$ cat src/rtl/game_pkg.sv
// Shared types and widths for the game front-end blocks.
package game_pkg;
  localparam int ID_W      = 5;
  localparam int SCORE_W   = 7;
  localparam int MAX_SCORE = 99;

  typedef enum logic [2:0] {
    IDLE     = 3'd0,
    PLAY     = 3'd1,
    SUBMIT   = 3'd2,
    WAIT_ACK = 3'd3,
    DONE     = 3'd4
  } state_e;
endpackage

$ cat src/rtl/game_score_feeder_if.sv
// Player-side controls and Scoring handshake for game_score_feeder.
interface game_score_feeder_if;
  import game_pkg::*;

  logic               login_valid;
  logic [ID_W-1:0]    login_id;
  logic               start;
  logic               abort;
  logic               hit;
  logic               miss;
  logic               tick;
  logic               score_ack;
  logic               score_request;
  logic [ID_W-1:0]    playerID;
  logic [SCORE_W-1:0] score;
  logic [7:0]         time_left;
  logic               game_active;
  logic               busy;
  logic               no_ack;

  modport master (
    output login_valid, login_id, start, abort, hit, miss, tick, score_ack,
    input  score_request, playerID, score, time_left, game_active, busy, no_ack
  );

  modport slave (
    input  login_valid, login_id, start, abort, hit, miss, tick, score_ack,
    output score_request, playerID, score, time_left, game_active, busy, no_ack
  );
endinterface

$ cat src/rtl/sat_updown_counter.sv
// Up/down counter saturating at 0 and max_i; simultaneous inc and dec cancel.
module sat_updown_counter #(
  parameter int W = 7
) (
  input  logic         clk,
  input  logic         rst,
  input  logic         inc_i,
  input  logic         dec_i,
  input  logic         clr_i,
  input  logic [W-1:0] max_i,
  output logic [W-1:0] cnt_o
);
  logic [W-1:0] cnt_q;
  logic [W-1:0] cnt_d;

  always_comb begin
    cnt_d = cnt_q;
    if (clr_i)
      cnt_d = '0;
    else if (inc_i && !dec_i && (cnt_q < max_i))
      cnt_d = cnt_q + 1'b1;
    else if (dec_i && !inc_i && (cnt_q != '0))
      cnt_d = cnt_q - 1'b1;
  end

  always_ff @(posedge clk or negedge rst) begin
    if (!rst) cnt_q <= '0;
    else      cnt_q <= cnt_d;
  end

  assign cnt_o = cnt_q;
endmodule

$ cat src/rtl/game_score_feeder.sv
// Runs one timed round per login and hands the final score to Scoring with an
// ack-or-timeout handshake.
module game_score_feeder
  import game_pkg::*;
#(
  parameter int GAME_TICKS  = 30,
  parameter int ACK_TIMEOUT = 64
) (
  input logic                clk,
  input logic                rst,
  game_score_feeder_if.slave bus
);
  localparam logic [7:0]         TICKS_INIT = 8'(GAME_TICKS);
  localparam logic [9:0]         ACK_INIT   = 10'(ACK_TIMEOUT - 1);
  localparam logic [SCORE_W-1:0] SCORE_MAX  = SCORE_W'(MAX_SCORE);

  state_e          state_q, state_d;
  logic            loaded_q;
  logic [ID_W-1:0] id_q;
  logic [7:0]      time_left_q;
  logic [9:0]      ack_cnt_q;
  logic            no_ack_q;
  logic            start_ok, final_tick, ack_tc, play_upd;
  logic [SCORE_W-1:0] score_cnt;

  // A simultaneous login wins over start so the new ID is never skipped.
  assign start_ok   = (state_q == IDLE) && bus.start && loaded_q && !bus.login_valid;
  assign final_tick = bus.tick && (time_left_q == 8'd1);
  assign ack_tc     = (ack_cnt_q == 10'd0);
  assign play_upd   = (state_q == PLAY) && !bus.abort;

  always_ff @(posedge clk or negedge rst) begin
    if (!rst) state_q <= IDLE;
    else      state_q <= state_d;
  end

  always_comb begin
    state_d = state_q;
    case (state_q)
      IDLE:     if (start_ok) state_d = PLAY;
      PLAY:     if (bus.abort) state_d = IDLE;
                else if (final_tick) state_d = SUBMIT;
      SUBMIT:   state_d = WAIT_ACK;
      WAIT_ACK: if (bus.score_ack || ack_tc) state_d = DONE;
      DONE:     state_d = IDLE;
      default:  state_d = IDLE;
    endcase
  end

  always_comb begin
    bus.score_request = 1'b0;
    bus.game_active   = 1'b0;
    bus.busy          = 1'b0;
    case (state_q)
      PLAY:     bus.game_active = 1'b1;
      SUBMIT:   begin bus.score_request = 1'b1; bus.busy = 1'b1; end
      WAIT_ACK: bus.busy = 1'b1;
      default:  ;
    endcase
  end

  always_ff @(posedge clk or negedge rst) begin
    if (!rst) begin
      loaded_q    <= 1'b0;
      id_q        <= '0;
      time_left_q <= '0;
      ack_cnt_q   <= '0;
      no_ack_q    <= 1'b0;
    end else begin
      case (state_q)
        IDLE: begin
          if (bus.login_valid) begin
            id_q     <= bus.login_id;
            loaded_q <= 1'b1;
          end
          if (start_ok) begin
            time_left_q <= TICKS_INIT;
            no_ack_q    <= 1'b0;
          end
        end
        PLAY: begin
          if (bus.abort) begin
            loaded_q    <= 1'b0;
            time_left_q <= '0;
          end else if (bus.tick) begin
            time_left_q <= time_left_q - 8'd1;
          end
        end
        SUBMIT: ack_cnt_q <= ACK_INIT;
        WAIT_ACK: begin
          // Ack on the terminal cycle takes precedence over the timeout flag.
          if (!bus.score_ack) begin
            if (ack_tc) no_ack_q  <= 1'b1;
            else        ack_cnt_q <= ack_cnt_q - 10'd1;
          end
        end
        DONE:    loaded_q <= 1'b0;
        default: ;
      endcase
    end
  end

  sat_updown_counter #(.W(SCORE_W)) u_score (
    .clk   (clk),
    .rst   (rst),
    .inc_i (play_upd && bus.hit),
    .dec_i (play_upd && bus.miss),
    .clr_i (start_ok),
    .max_i (SCORE_MAX),
    .cnt_o (score_cnt)
  );

  assign bus.playerID  = id_q;
  assign bus.score     = score_cnt;
  assign bus.time_left = time_left_q;
  assign bus.no_ack    = no_ack_q;
endmodule

$ cat src/flat_wrapper.sv
// flat-port wrapper written by rule: the top's interface ports become plain ports
module game_score_feeder_flat import game_pkg::*;
#(
  parameter int GAME_TICKS  = 30,
  parameter int ACK_TIMEOUT = 64
)
  (clk, rst, bus_login_valid, bus_login_id, bus_start, bus_abort, bus_hit, bus_miss, bus_tick, bus_score_ack, bus_score_request, bus_playerID, bus_score, bus_time_left, bus_game_active, bus_busy, bus_no_ack);
  game_score_feeder_if bus_i ();
  input logic clk;
  input logic rst;
  input wire logic [$bits(bus_i.login_valid)-1:0] bus_login_valid;
  input wire logic [$bits(bus_i.login_id)-1:0] bus_login_id;
  input wire logic [$bits(bus_i.start)-1:0] bus_start;
  input wire logic [$bits(bus_i.abort)-1:0] bus_abort;
  input wire logic [$bits(bus_i.hit)-1:0] bus_hit;
  input wire logic [$bits(bus_i.miss)-1:0] bus_miss;
  input wire logic [$bits(bus_i.tick)-1:0] bus_tick;
  input wire logic [$bits(bus_i.score_ack)-1:0] bus_score_ack;
  output wire logic [$bits(bus_i.score_request)-1:0] bus_score_request;
  output wire logic [$bits(bus_i.playerID)-1:0] bus_playerID;
  output wire logic [$bits(bus_i.score)-1:0] bus_score;
  output wire logic [$bits(bus_i.time_left)-1:0] bus_time_left;
  output wire logic [$bits(bus_i.game_active)-1:0] bus_game_active;
  output wire logic [$bits(bus_i.busy)-1:0] bus_busy;
  output wire logic [$bits(bus_i.no_ack)-1:0] bus_no_ack;
  assign bus_i.login_valid = bus_login_valid;
  assign bus_i.login_id = bus_login_id;
  assign bus_i.start = bus_start;
  assign bus_i.abort = bus_abort;
  assign bus_i.hit = bus_hit;
  assign bus_i.miss = bus_miss;
  assign bus_i.tick = bus_tick;
  assign bus_i.score_ack = bus_score_ack;
  assign bus_score_request = bus_i.score_request;
  assign bus_playerID = bus_i.playerID;
  assign bus_score = bus_i.score;
  assign bus_time_left = bus_i.time_left;
  assign bus_game_active = bus_i.game_active;
  assign bus_busy = bus_i.busy;
  assign bus_no_ack = bus_i.no_ack;
  game_score_feeder #(.GAME_TICKS(GAME_TICKS), .ACK_TIMEOUT(ACK_TIMEOUT)) u_core (.clk(clk), .rst(rst), .bus(bus_i));
endmodule
$ cat config.mk
export PLATFORM = ihp-sg13g2
export DESIGN_NAME = game_score_feeder_flat
export DESIGN_NICKNAME = d
export VERILOG_FILES = /design/src/rtl/game_pkg.sv /design/src/rtl/game_score_feeder_if.sv /design/src/rtl/sat_updown_counter.sv /design/src/rtl/game_score_feeder.sv /design/src/flat_wrapper.sv
export SDC_FILE = /design/constraint.sdc
export NUM_CORES = 1
export LEC_CHECK = 0
export ABC_AREA = 1
export BUFFER_PORTS_ARGS = -buffer_cell sg13g2_buf_2
export CAP_MARGIN = 20
export CORE_MARGIN = 22
export CORE_UTILIZATION = 30
export CTS_CLUSTER_SIZE = 5
export DETAILED_ROUTE_END_ITERATION = 7
export PLACE_DENSITY = 0.51
export SLEW_MARGIN = 5
export SYNTH_ARGS = -nofsm -noshare
export SYNTH_HDL_FRONTEND = slang
export SYNTH_SLANG_ARGS = --single-unit
$ cat constraint.sdc
create_clock -name clk -period 1.55 [get_ports clk]
set_input_delay 0.155 -clock clk [delete_from_list [all_inputs] [get_ports clk]]
set_output_delay 0.155 -clock clk [all_outputs]
set_load 0.03 [all_outputs]
# ---- Yosys cells after proc, flatten, opt, wreduce, memory -nomap -nowiden
# Cells that the tools add are included.
dict set report word_totals {
  input_bits 14
  wordCells 82
  register_bits 35
}
dict set report classes {
  mux 25
  order_cmp 1
  n_eq_ne 14
  addsub 4
  reduce_logical 31
}
# op count
set op_table {}
lappend op_table {{two-way mux 8 bit} 3}
lappend op_table {{two-way mux 7 bit} 3}
lappend op_table {{two-way mux 10 bit} 2}
lappend op_table {{case mux 10 bit (2 select lines)} 1}
lappend op_table {{case mux 8 bit (2 select lines)} 1}
lappend op_table {{two-way mux 3 bit} 4}
lappend op_table {{case mux 3 bit (4 select lines)} 1}
lappend op_table {{AND reduction 3 bit} 4}
lappend op_table {{logical AND 1 bit} 11}
lappend op_table {{logical NOT 10 bit} 1}
lappend op_table {{subtractor 10 x 1 -> 10 bit (second input constant)} 1}
lappend op_table {{equality test 8 x 1 -> 1 bit (second input constant)} 1}
lappend op_table {{two-way mux 1 bit} 8}
lappend op_table {{!= test 2 bit (second input constant)} 4}
lappend op_table {{subtractor 8 x 1 -> 8 bit (second input constant)} 1}
lappend op_table {{adder 7 x 1 -> 7 bit (second input constant)} 1}
lappend op_table {{less-than comparator 7 bit (second input constant)} 1}
lappend op_table {{nonzero test 7 bit} 1}
lappend op_table {{subtractor 7 x 1 -> 7 bit (second input constant)} 1}
lappend op_table {{equality test 3 x 2 -> 1 bit (second input constant)} 2}
lappend op_table {{!= test 2 x 1 -> 1 bit (second input constant)} 3}
lappend op_table {{nonzero test 2 bit} 3}
lappend op_table {{nonzero test 3 bit} 2}
lappend op_table {{logical NOT 1 bit} 4}
lappend op_table {{other kinds (11)} 11}

# ---- Logic depth before layout (Yosys ltp)
# Gate-level depths: netlist (run 1).
dict set report depth {
  word_depth 9
  ltp_mapped 17
  mapped_depth_nobuf 16
}

# ---- Cells and area by module
# From an unflattened synthesis (run 1), not the netlist that was laid out.
dict set report unflattened {
  cells_unflattened 291
  hier_area_um2 3964.3
}
# mod n_inst seq_area_each_um2 cells_each area_per_inst_um2
set modules_own_cells {}
lappend modules_own_cells {game_score_feeder 1 1371.7 191 2759.7}
lappend modules_own_cells {sat_updown_counter 1 342.9 100 1204.6}

# ---- Worst setup path before layout (run 1)
# No wires, ideal clock.
dict set report synth_timing {
  kind {register to register}
  start {register u_core.ack_cnt_q[0]}
  end {register u_core.ack_cnt_q[3]}
  path_buffers 0
  synth_period_minus_slack_ns 1.341
  slack_ns 0.209
  arrival_time_ns 1.216
  path_stages_with_launch 15
  cell_sequence {dfrbpq_1 -> inv_4 -> nand3_1 -> nor2_1 -> nand2b_2 -> nor2_2 -> nand2_2 -> nor2_2 -> nand2_2 -> nor2_2 -> nand3b_1 -> nand2_2 -> inv_4 -> a21o_2 -> a21oi_2}
}
dict set report synth_between {
  elab_chain_len 4
}
# element line
set synth_lines {}
lappend synth_lines {{start: declaration} game_score_feeder.sv:21} ;# logic [9:0] ack_cnt_q;
lappend synth_lines {{start signal: assignment} game_score_feeder.sv:94} ;# else ack_cnt_q <= ack_cnt_q - 10'd1;
lappend synth_lines {{subtractor 10 x 1 -> 10 bit} game_score_feeder.sv:94}
lappend synth_lines {{two-way mux 10 bit} game_score_feeder.sv:93} ;# if (ack_tc) no_ack_q <= 1'b1;
lappend synth_lines {{two-way mux 10 bit} game_score_feeder.sv:92} ;# if (!bus.score_ack) begin
lappend synth_lines {{case mux 10 bit (2 select lines)} game_score_feeder.sv:70} ;# case (state_q)
# Several ways; a longest one is shown, not always the timed one. The select of a mux whose other input is x is not followed.
# A chain may end at the register's enable or synchronous reset.

# ---- Worst setup path after layout (run 1)
# Ends and elaborated chain as after synthesis.

==> results of run 1 <==
-- cells by family (layout without fill, tap and decap cells) --
logic type | after synthesis | after routing
multiplexers | 5 | 5
flip-flops | 35 | 35
buffers and inverters | 49 | 117
AO/OA/AOI/OAI | 58 | 58
XOR/XNOR | 2 | 2
AND/OR/NAND/NOR | 95 | 95
-- cell usage after synthesis --
library cell | instances | area [um2]
inv_2 | 2 | 14.5
nand3_1 | 12 | 109
nor2b_2 | 1 | 12.7
mux2_1 | 5 | 90.7
nand2b_2 | 1 | 14.5
a21oi_2 | 2 | 29.0
nor2b_1 | 3 | 27.2
xnor2_1 | 1 | 14.5
dfrbpq_1 | 35 | 1710
nor3_2 | 1 | 16.3
buf_4 | 1 | 14.5
a22oi_1 | 2 | 21.7
a21oi_1 | 18 | 163
a21o_2 | 1 | 14.5
nor4_1 | 2 | 21.8
nand2_2 | 8 | 87.1
a21o_1 | 4 | 50.8
inv_1 | 42 | 229
inv_4 | 4 | 43.5
o21ai_1 | 31 | 281
nor2_2 | 6 | 65.3
nand2_1 | 26 | 189
nand2b_1 | 3 | 27.2
nand3b_1 | 3 | 38.1
nor2_1 | 23 | 167
nand4_1 | 1 | 10.9
xor2_1 | 1 | 14.5
nor3_1 | 5 | 45.4
-- power breakdown --
group / total [mW] / internal, mW / switching, mW
Combinational: 1.51 / 0.539 / 0.968
Sequential: 1.81 / 1.65 / 0.159
Clock: 0.455 / 0.222 / 0.232
Total: 3.77 / 2.41 / 1.36
-- final timing paths --
| check | end | from | cells after the start | slack (ns) |
|---|---|---|---|---|
| max | u_core.ack_cnt_q[3] | u_core.ack_cnt_q[0] | 14 | 0.13 |
| min | u_core.bus.playerID[4] | bus_login_id[4] | 2 | 0.12 |
| max reg2reg | u_core.ack_cnt_q[3] | u_core.ack_cnt_q[0] | 14 | 0.13 |
| min reg2reg | u_core.ack_cnt_q[9] | u_core.ack_cnt_q[9] | 1 | 0.29 |
| max in group asynchronous | u_core.ack_cnt_q[0] | rst | 3 | 0.95 |
| min in group asynchronous | u_core.u_score.cnt_o[3] | rst | 1 | 0.17 |
-- routing by layer --
layer,track usage (%),share of wire [%],wire length [um],up-vias
Metal5,0,0,0,-
Metal4,0,1.0,68,0
Metal3,7.01,48,3260,16
Metal2,10.0,51,3460,748
Metal1,-,-,-,952
-- flip-flops by register name, indices dropped and copies added (netlist names) --
name / flops
u_core.bus.no_ack: 1
u_core.loaded_q: 1
u_core.bus.playerID: 5
u_core.u_score.cnt_o: 7
u_core.state_q: 3
u_core.bus.time_left: 8
u_core.ack_cnt_q: 10
-- metrics by stage --
stage	power (mW)	TNS [ns]	util (%)	setup WS, ns	instances
5_1_grt	4.04	-0.00815	36.3	-0.00642	312
3_5_place_dp	3.31	0	34.5	0.0462	293
2_1_floorplan	2.86	0	-	0.209	244
6_report	3.77	0	36.3	0.127	312
4_1_cts	3.78	0	35.9	0.0308	307
3_3_place_gp	3.32	0	34.5	0.0720	293
-- layout make-up --
type                    instances  area (um2)
flip-flops and latches         35        1720
repair buffers                 55         468
fillers                       775        7280
clock inverters                 5        27.2
clock buffers                   9         131
multi-input cells             160        1520
inverters                      48         288
-- cells in the final DEF (no fill, tap or decap), types with 8 or more instances in the layout --
cell type and instances:
nor2_2 8, inv_1 46, nand3_1 12, nand2_1 25
nand2_2 9, a21oi_1 18, buf_2 38, buf_1 17
nor2_1 21, buf_4 9, dfrbpq_1 33, o21ai_1 31
-- repair_timing --
action,4_1_cts,5_1_grt
setup endpoints to repair,0,22
gates resized for setup,0,6
setup buffers,0,5
==> results.yml, run 1 <==
layout:
  drive_gt1_share_pct: 25.3
  fin_nets: 323
  antennaDiodeCount: 0
  syn2layout_area_growth_pct: 17.8
  post-route-cell-area_um2: 4150
route:
  vias: 1716
  routed_wl_mm: 6.79
  route.detailed.drc: 0
  dr.pass1.iters: 4
  viasPerCell: 5.50
  ant_nets: 0
  first_iter_violations: 76
  wl_per_cell_um: 21.8
status:
  status: "finished clean"
sta:
  fmax_mhz: 703
  setup_viol_count_final: 0
  max_slew.worst_pin.slew_ns: 0.237
  fin_crit_ns: 1.42
  relSlewSlack_pct: 90.6
  fin_crit_sh_pct: 91.8
  maxSlewViolCount: 0
  holdWs_ns: 0.116
  final.setup_skew_ns: 0.00916
  hold_violations: 0
  drv_fanout: 0
die:
  fp.dieW_um: 152
  coreArea_um2: 11400
  top_level_ports: 38
  dieArea_um2: 23200
  die_y_um: 152
  nWellTaps: 0
  initial_core_util_pct: 30.9
  num_rows: 28
synthesis:
  synth_xor_xnor_area_share_pct: 0.823
  synthMuxAreaShare_pct: 2.57
  yosysWarningCount: 1
  synth-compound-area-share_pct: 15.9
  synthDistinctLibCells: 28
  synth_cells: 244
  ys_seq_area_share_pct: 48.6
  synthSimpleGateAreaFrac_pct: 23.6
  synth_comb_area_leader: "simple AND/OR/NAND/NOR gates"
  netlist_area_um2: 3530
  ys_ff_latch: 35
  syn_nets: 258
  synth.avg_cell_area_um2: 14.5
clock_network:
  numCtsBuffers: 9
  h-tree-depth: 3
  clk_pin_slew_worst_paths_ns: 0.04
  cts_tree: "built"
  clock_latency_ns: 0.23
  clock_sinks: 35
  cts.path.max_buffers: 2
  clock-root-buffer: "buf_4"
  cts-hold-fix-buffers: 0
global_route:
  grt_max_degree: 9
  grt_usage_pct: 4.17
  grt_remaining_overflow: 0
  grt_pass1_vias: 1754
  grt_antenna_before_repair: 0
  grt_pass1_wl_mm: 10.6
setup_path:
  path_buf_inv: 2
  crit_chain: "inv_4 -> nand3_1 -> nor2_2 -> nand2b_2 -> nor2_2 -> nand2_2 -> nor2_2 -> nand2_2 -> nor2_2 -> nand3b_1 -> nand2_2 -> inv_4 -> a21o_2 -> a21oi_2"
  critPathMaxFanout: 8
  critPathArrivalTime_ns: 1.53
  cp-start-kind: "flip-flop"
  worstPathRequired_ns: 1.66
  critPathMaxStageDelay_ns: 0.21
  cp_top_family: "simple AND/OR/NAND/NOR gates"
  critPathMostFrequentCell: "nor2_2"
  cp-end-kind: "flip-flop"
  path_class: "reg -> reg"
  crit_slowest_cell: "dfrbpq_1"
placement:
  dpl_cell_area_um2: 3940
  hpwl_mm: 5.35
  gp_congestion: 0.520
  port-buffer-count: 37
worst_hold_path:
  hold_path_class: "in -> reg"
power:
  p_per_area_nw_per_um2: 907
  ir_worst_vdd_mv: 8.10
  power_leakage_nw: 467
flow_run:
  maxCapViolCount: 0
Power figures use the tool's default switching activity.
==> inputs of run 2 (changes only) <==
- CELL_PAD_IN_SITES_DETAIL_PLACEMENT: not set -> 2
- CELL_PAD_IN_SITES_GLOBAL_PLACEMENT: not set -> 2
- PLACE_DENSITY: 0.51 -> 0.73
==> run 2 against run 1 <==
Via count rose by 7.8%. Clock skew fell by 0.0019 ns. Worst setup slack got worse by 0.028 ns. Highest routed layer unchanged.
==> results.yml, run 2 (same netlist as run 1, synthesis figures left out) <==
status:
  status: "finished clean"
layout:
  regMostFlops: "u_core.ack_cnt_q"
  largest_reg_flops: 10
  syn2layout_area_growth_pct: 22.3
  mostFrequentLayoutCells: "inv_1, buf_2, buf_1, o21ai_1, dfrbpq_1"
  final_common_cell: "inv_1"
  antennaDiodeCount: 0
  fin_nets: 341
  drive_gt1_share_pct: 27.6
route:
  route.detailed.drc: 0
  vias: 1849
  viasPerCell: 5.60
  ant_nets: 0
  routed_wl_mm: 8.34
  dr.pass1.iters: 4
  first_iter_violations: 84
  wl_per_cell_um: 25.3
clock_network:
  cts.path.max_buffers: 2
  clock_latency_ns: 0.23
  cts-hold-fix-buffers: 0
  clock_sinks: 35
  h-tree-depth: 3
  numCtsBuffers: 9
  cts_tree: "built"
  clk_pin_slew_worst_paths_ns: 0.05
  clock-root-buffer: "buf_4"
sta:
  hold_violations: 0
  drv_fanout: 0
  maxSlewViolCount: 0
  fin_crit_sh_pct: 93.6
  fmax_mhz: 689
  setup_viol_count_final: 0
  holdWs_ns: 0.119
  rsz0062_at_grt: "true"
  tns_ns: 0
  fin_crit_ns: 1.45
  max_slew.worst_pin.slew_ns: 0.269
  final.setup_skew_ns: 0.00730
  relSlewSlack_pct: 89.3
die:
  dieArea_um2: 23200
  num_rows: 28
  fp.dieW_um: 152
  top_level_ports: 38
  nWellTaps: 0
  coreArea_um2: 11400
  initial_core_util_pct: 30.9
  die_y_um: 152
placement:
  port-buffer-count: 37
  gp_congestion: 0.497
  hpwl_mm: 6.58
setup_path:
  critPathMaxFanout: 5
  regToRegSetupSlack_ns: 0.1
  path_class: "reg -> reg"
  critPathArrivalTime_ns: 1.55
  cp-end-kind: "flip-flop"
  worstPathRequired_ns: 1.65
  cp-start-kind: "flip-flop"
global_route:
  grt_usage_pct: 4.96
  grt_remaining_overflow: 0
  grt_max_degree: 9
  grt_pass1_vias: 1981
  grt_antenna_before_repair: 0
  grt_pass1_wl_mm: 12.8
power:
  power_leakage_nw: 449
  p_per_area_nw_per_um2: 910
  ir_worst_vdd_mv: 7.96
worst_hold_path:
  hold_path_class: "in -> reg"
flow_run:
  maxCapViolCount: 0
==> run 2: changes by cell type in the layout (fill, tap and decap cells not counted), sizes merged <==
cell and change:
buf +18
==> run 2: critical path, stage by stage, from the launching register on <==
cell and delay, ns:
dfrbpq_2 0.21, nor2_1 0.06, inv_1 0.07, nor2_2 0.10, inv_2 0.05, nor2_2 0.06
nand3_1 0.11, inv_2 0.07, nor2_2 0.06, nor2_1 0.06, o21ai_1 0.10, nor3_2 0.10
inv_2 0.06, nor2_2 0.06, inv_1 0.05, nor2b_1 0.06, nor3_1 0.04
==> run 2: repair_timing <==
item / 4_1_cts / 5_1_grt
gates resized for setup: 0 / 18
setup endpoints to repair: 0 / 28
setup buffers: 0 / 14
==> run 2: per-stage QoR <==
| step | power [mW] | cell area, um2 | setup slack, ns | util [%] | std cells |
|---|---|---|---|---|---|
| floorplan | 2.86 | 3530 | 0.209 | - | 244 |
| detailed placement | 3.41 | 4010 | 0.0192 | 35.1 | 302 |
| CTS | 3.89 | 4170 | 0.0132 | 36.5 | 316 |
| global placement | 3.37 | 4010 | 0.0986 | 35.1 | 302 |
| finish | 3.93 | 4310 | 0.0989 | 37.7 | 330 |
| global route | 4.21 | 4310 | -0.0461 | 37.7 | 330 |
==> run 2: path summary, 6_finish.rpt <==
kind	cells after the start	startpoint	to
max	16	u_core.state_q[0]	u_core.bus.time_left[7]
min	2	bus_login_id[0]	u_core.bus.playerID[0]
max reg2reg	16	u_core.state_q[0]	u_core.bus.time_left[7]
min reg2reg	1	u_core.ack_cnt_q[9]	u_core.ack_cnt_q[9]
max in group asynchronous	3	rst	u_core.u_score.cnt_o[6]
min in group asynchronous	1	rst	u_core.bus.playerID[2]
==> run 2: routing by layer <==
| metal | vias up | global-route usage, % | wire length, um |
|---|---|---|---|
| Metal1 | 994 | - | - |
| Metal2 | 835 | 12.6 | 4680 |
| Metal3 | 20 | 7.79 | 3510 |
| Metal4 | 0 | 0 | 146 |
| Metal5 | - | 0 | 0 |
==> run 2: report_power, final <==
part	switching, mW	internal (mW)
Sequential	0.163	1.65
Clock	0.239	0.223
Combinational	1.06	0.589
==> run 2: area by class of cell <==
type / count / area (um2)
inverter: 48 / 294
multi-input combinational: 160 / 1540
sequential: 35 / 1720
fill: 830 / 7120
timing repair buffer: 73 / 602
clock inverter: 5 / 27.2
clock buffer: 9 / 131
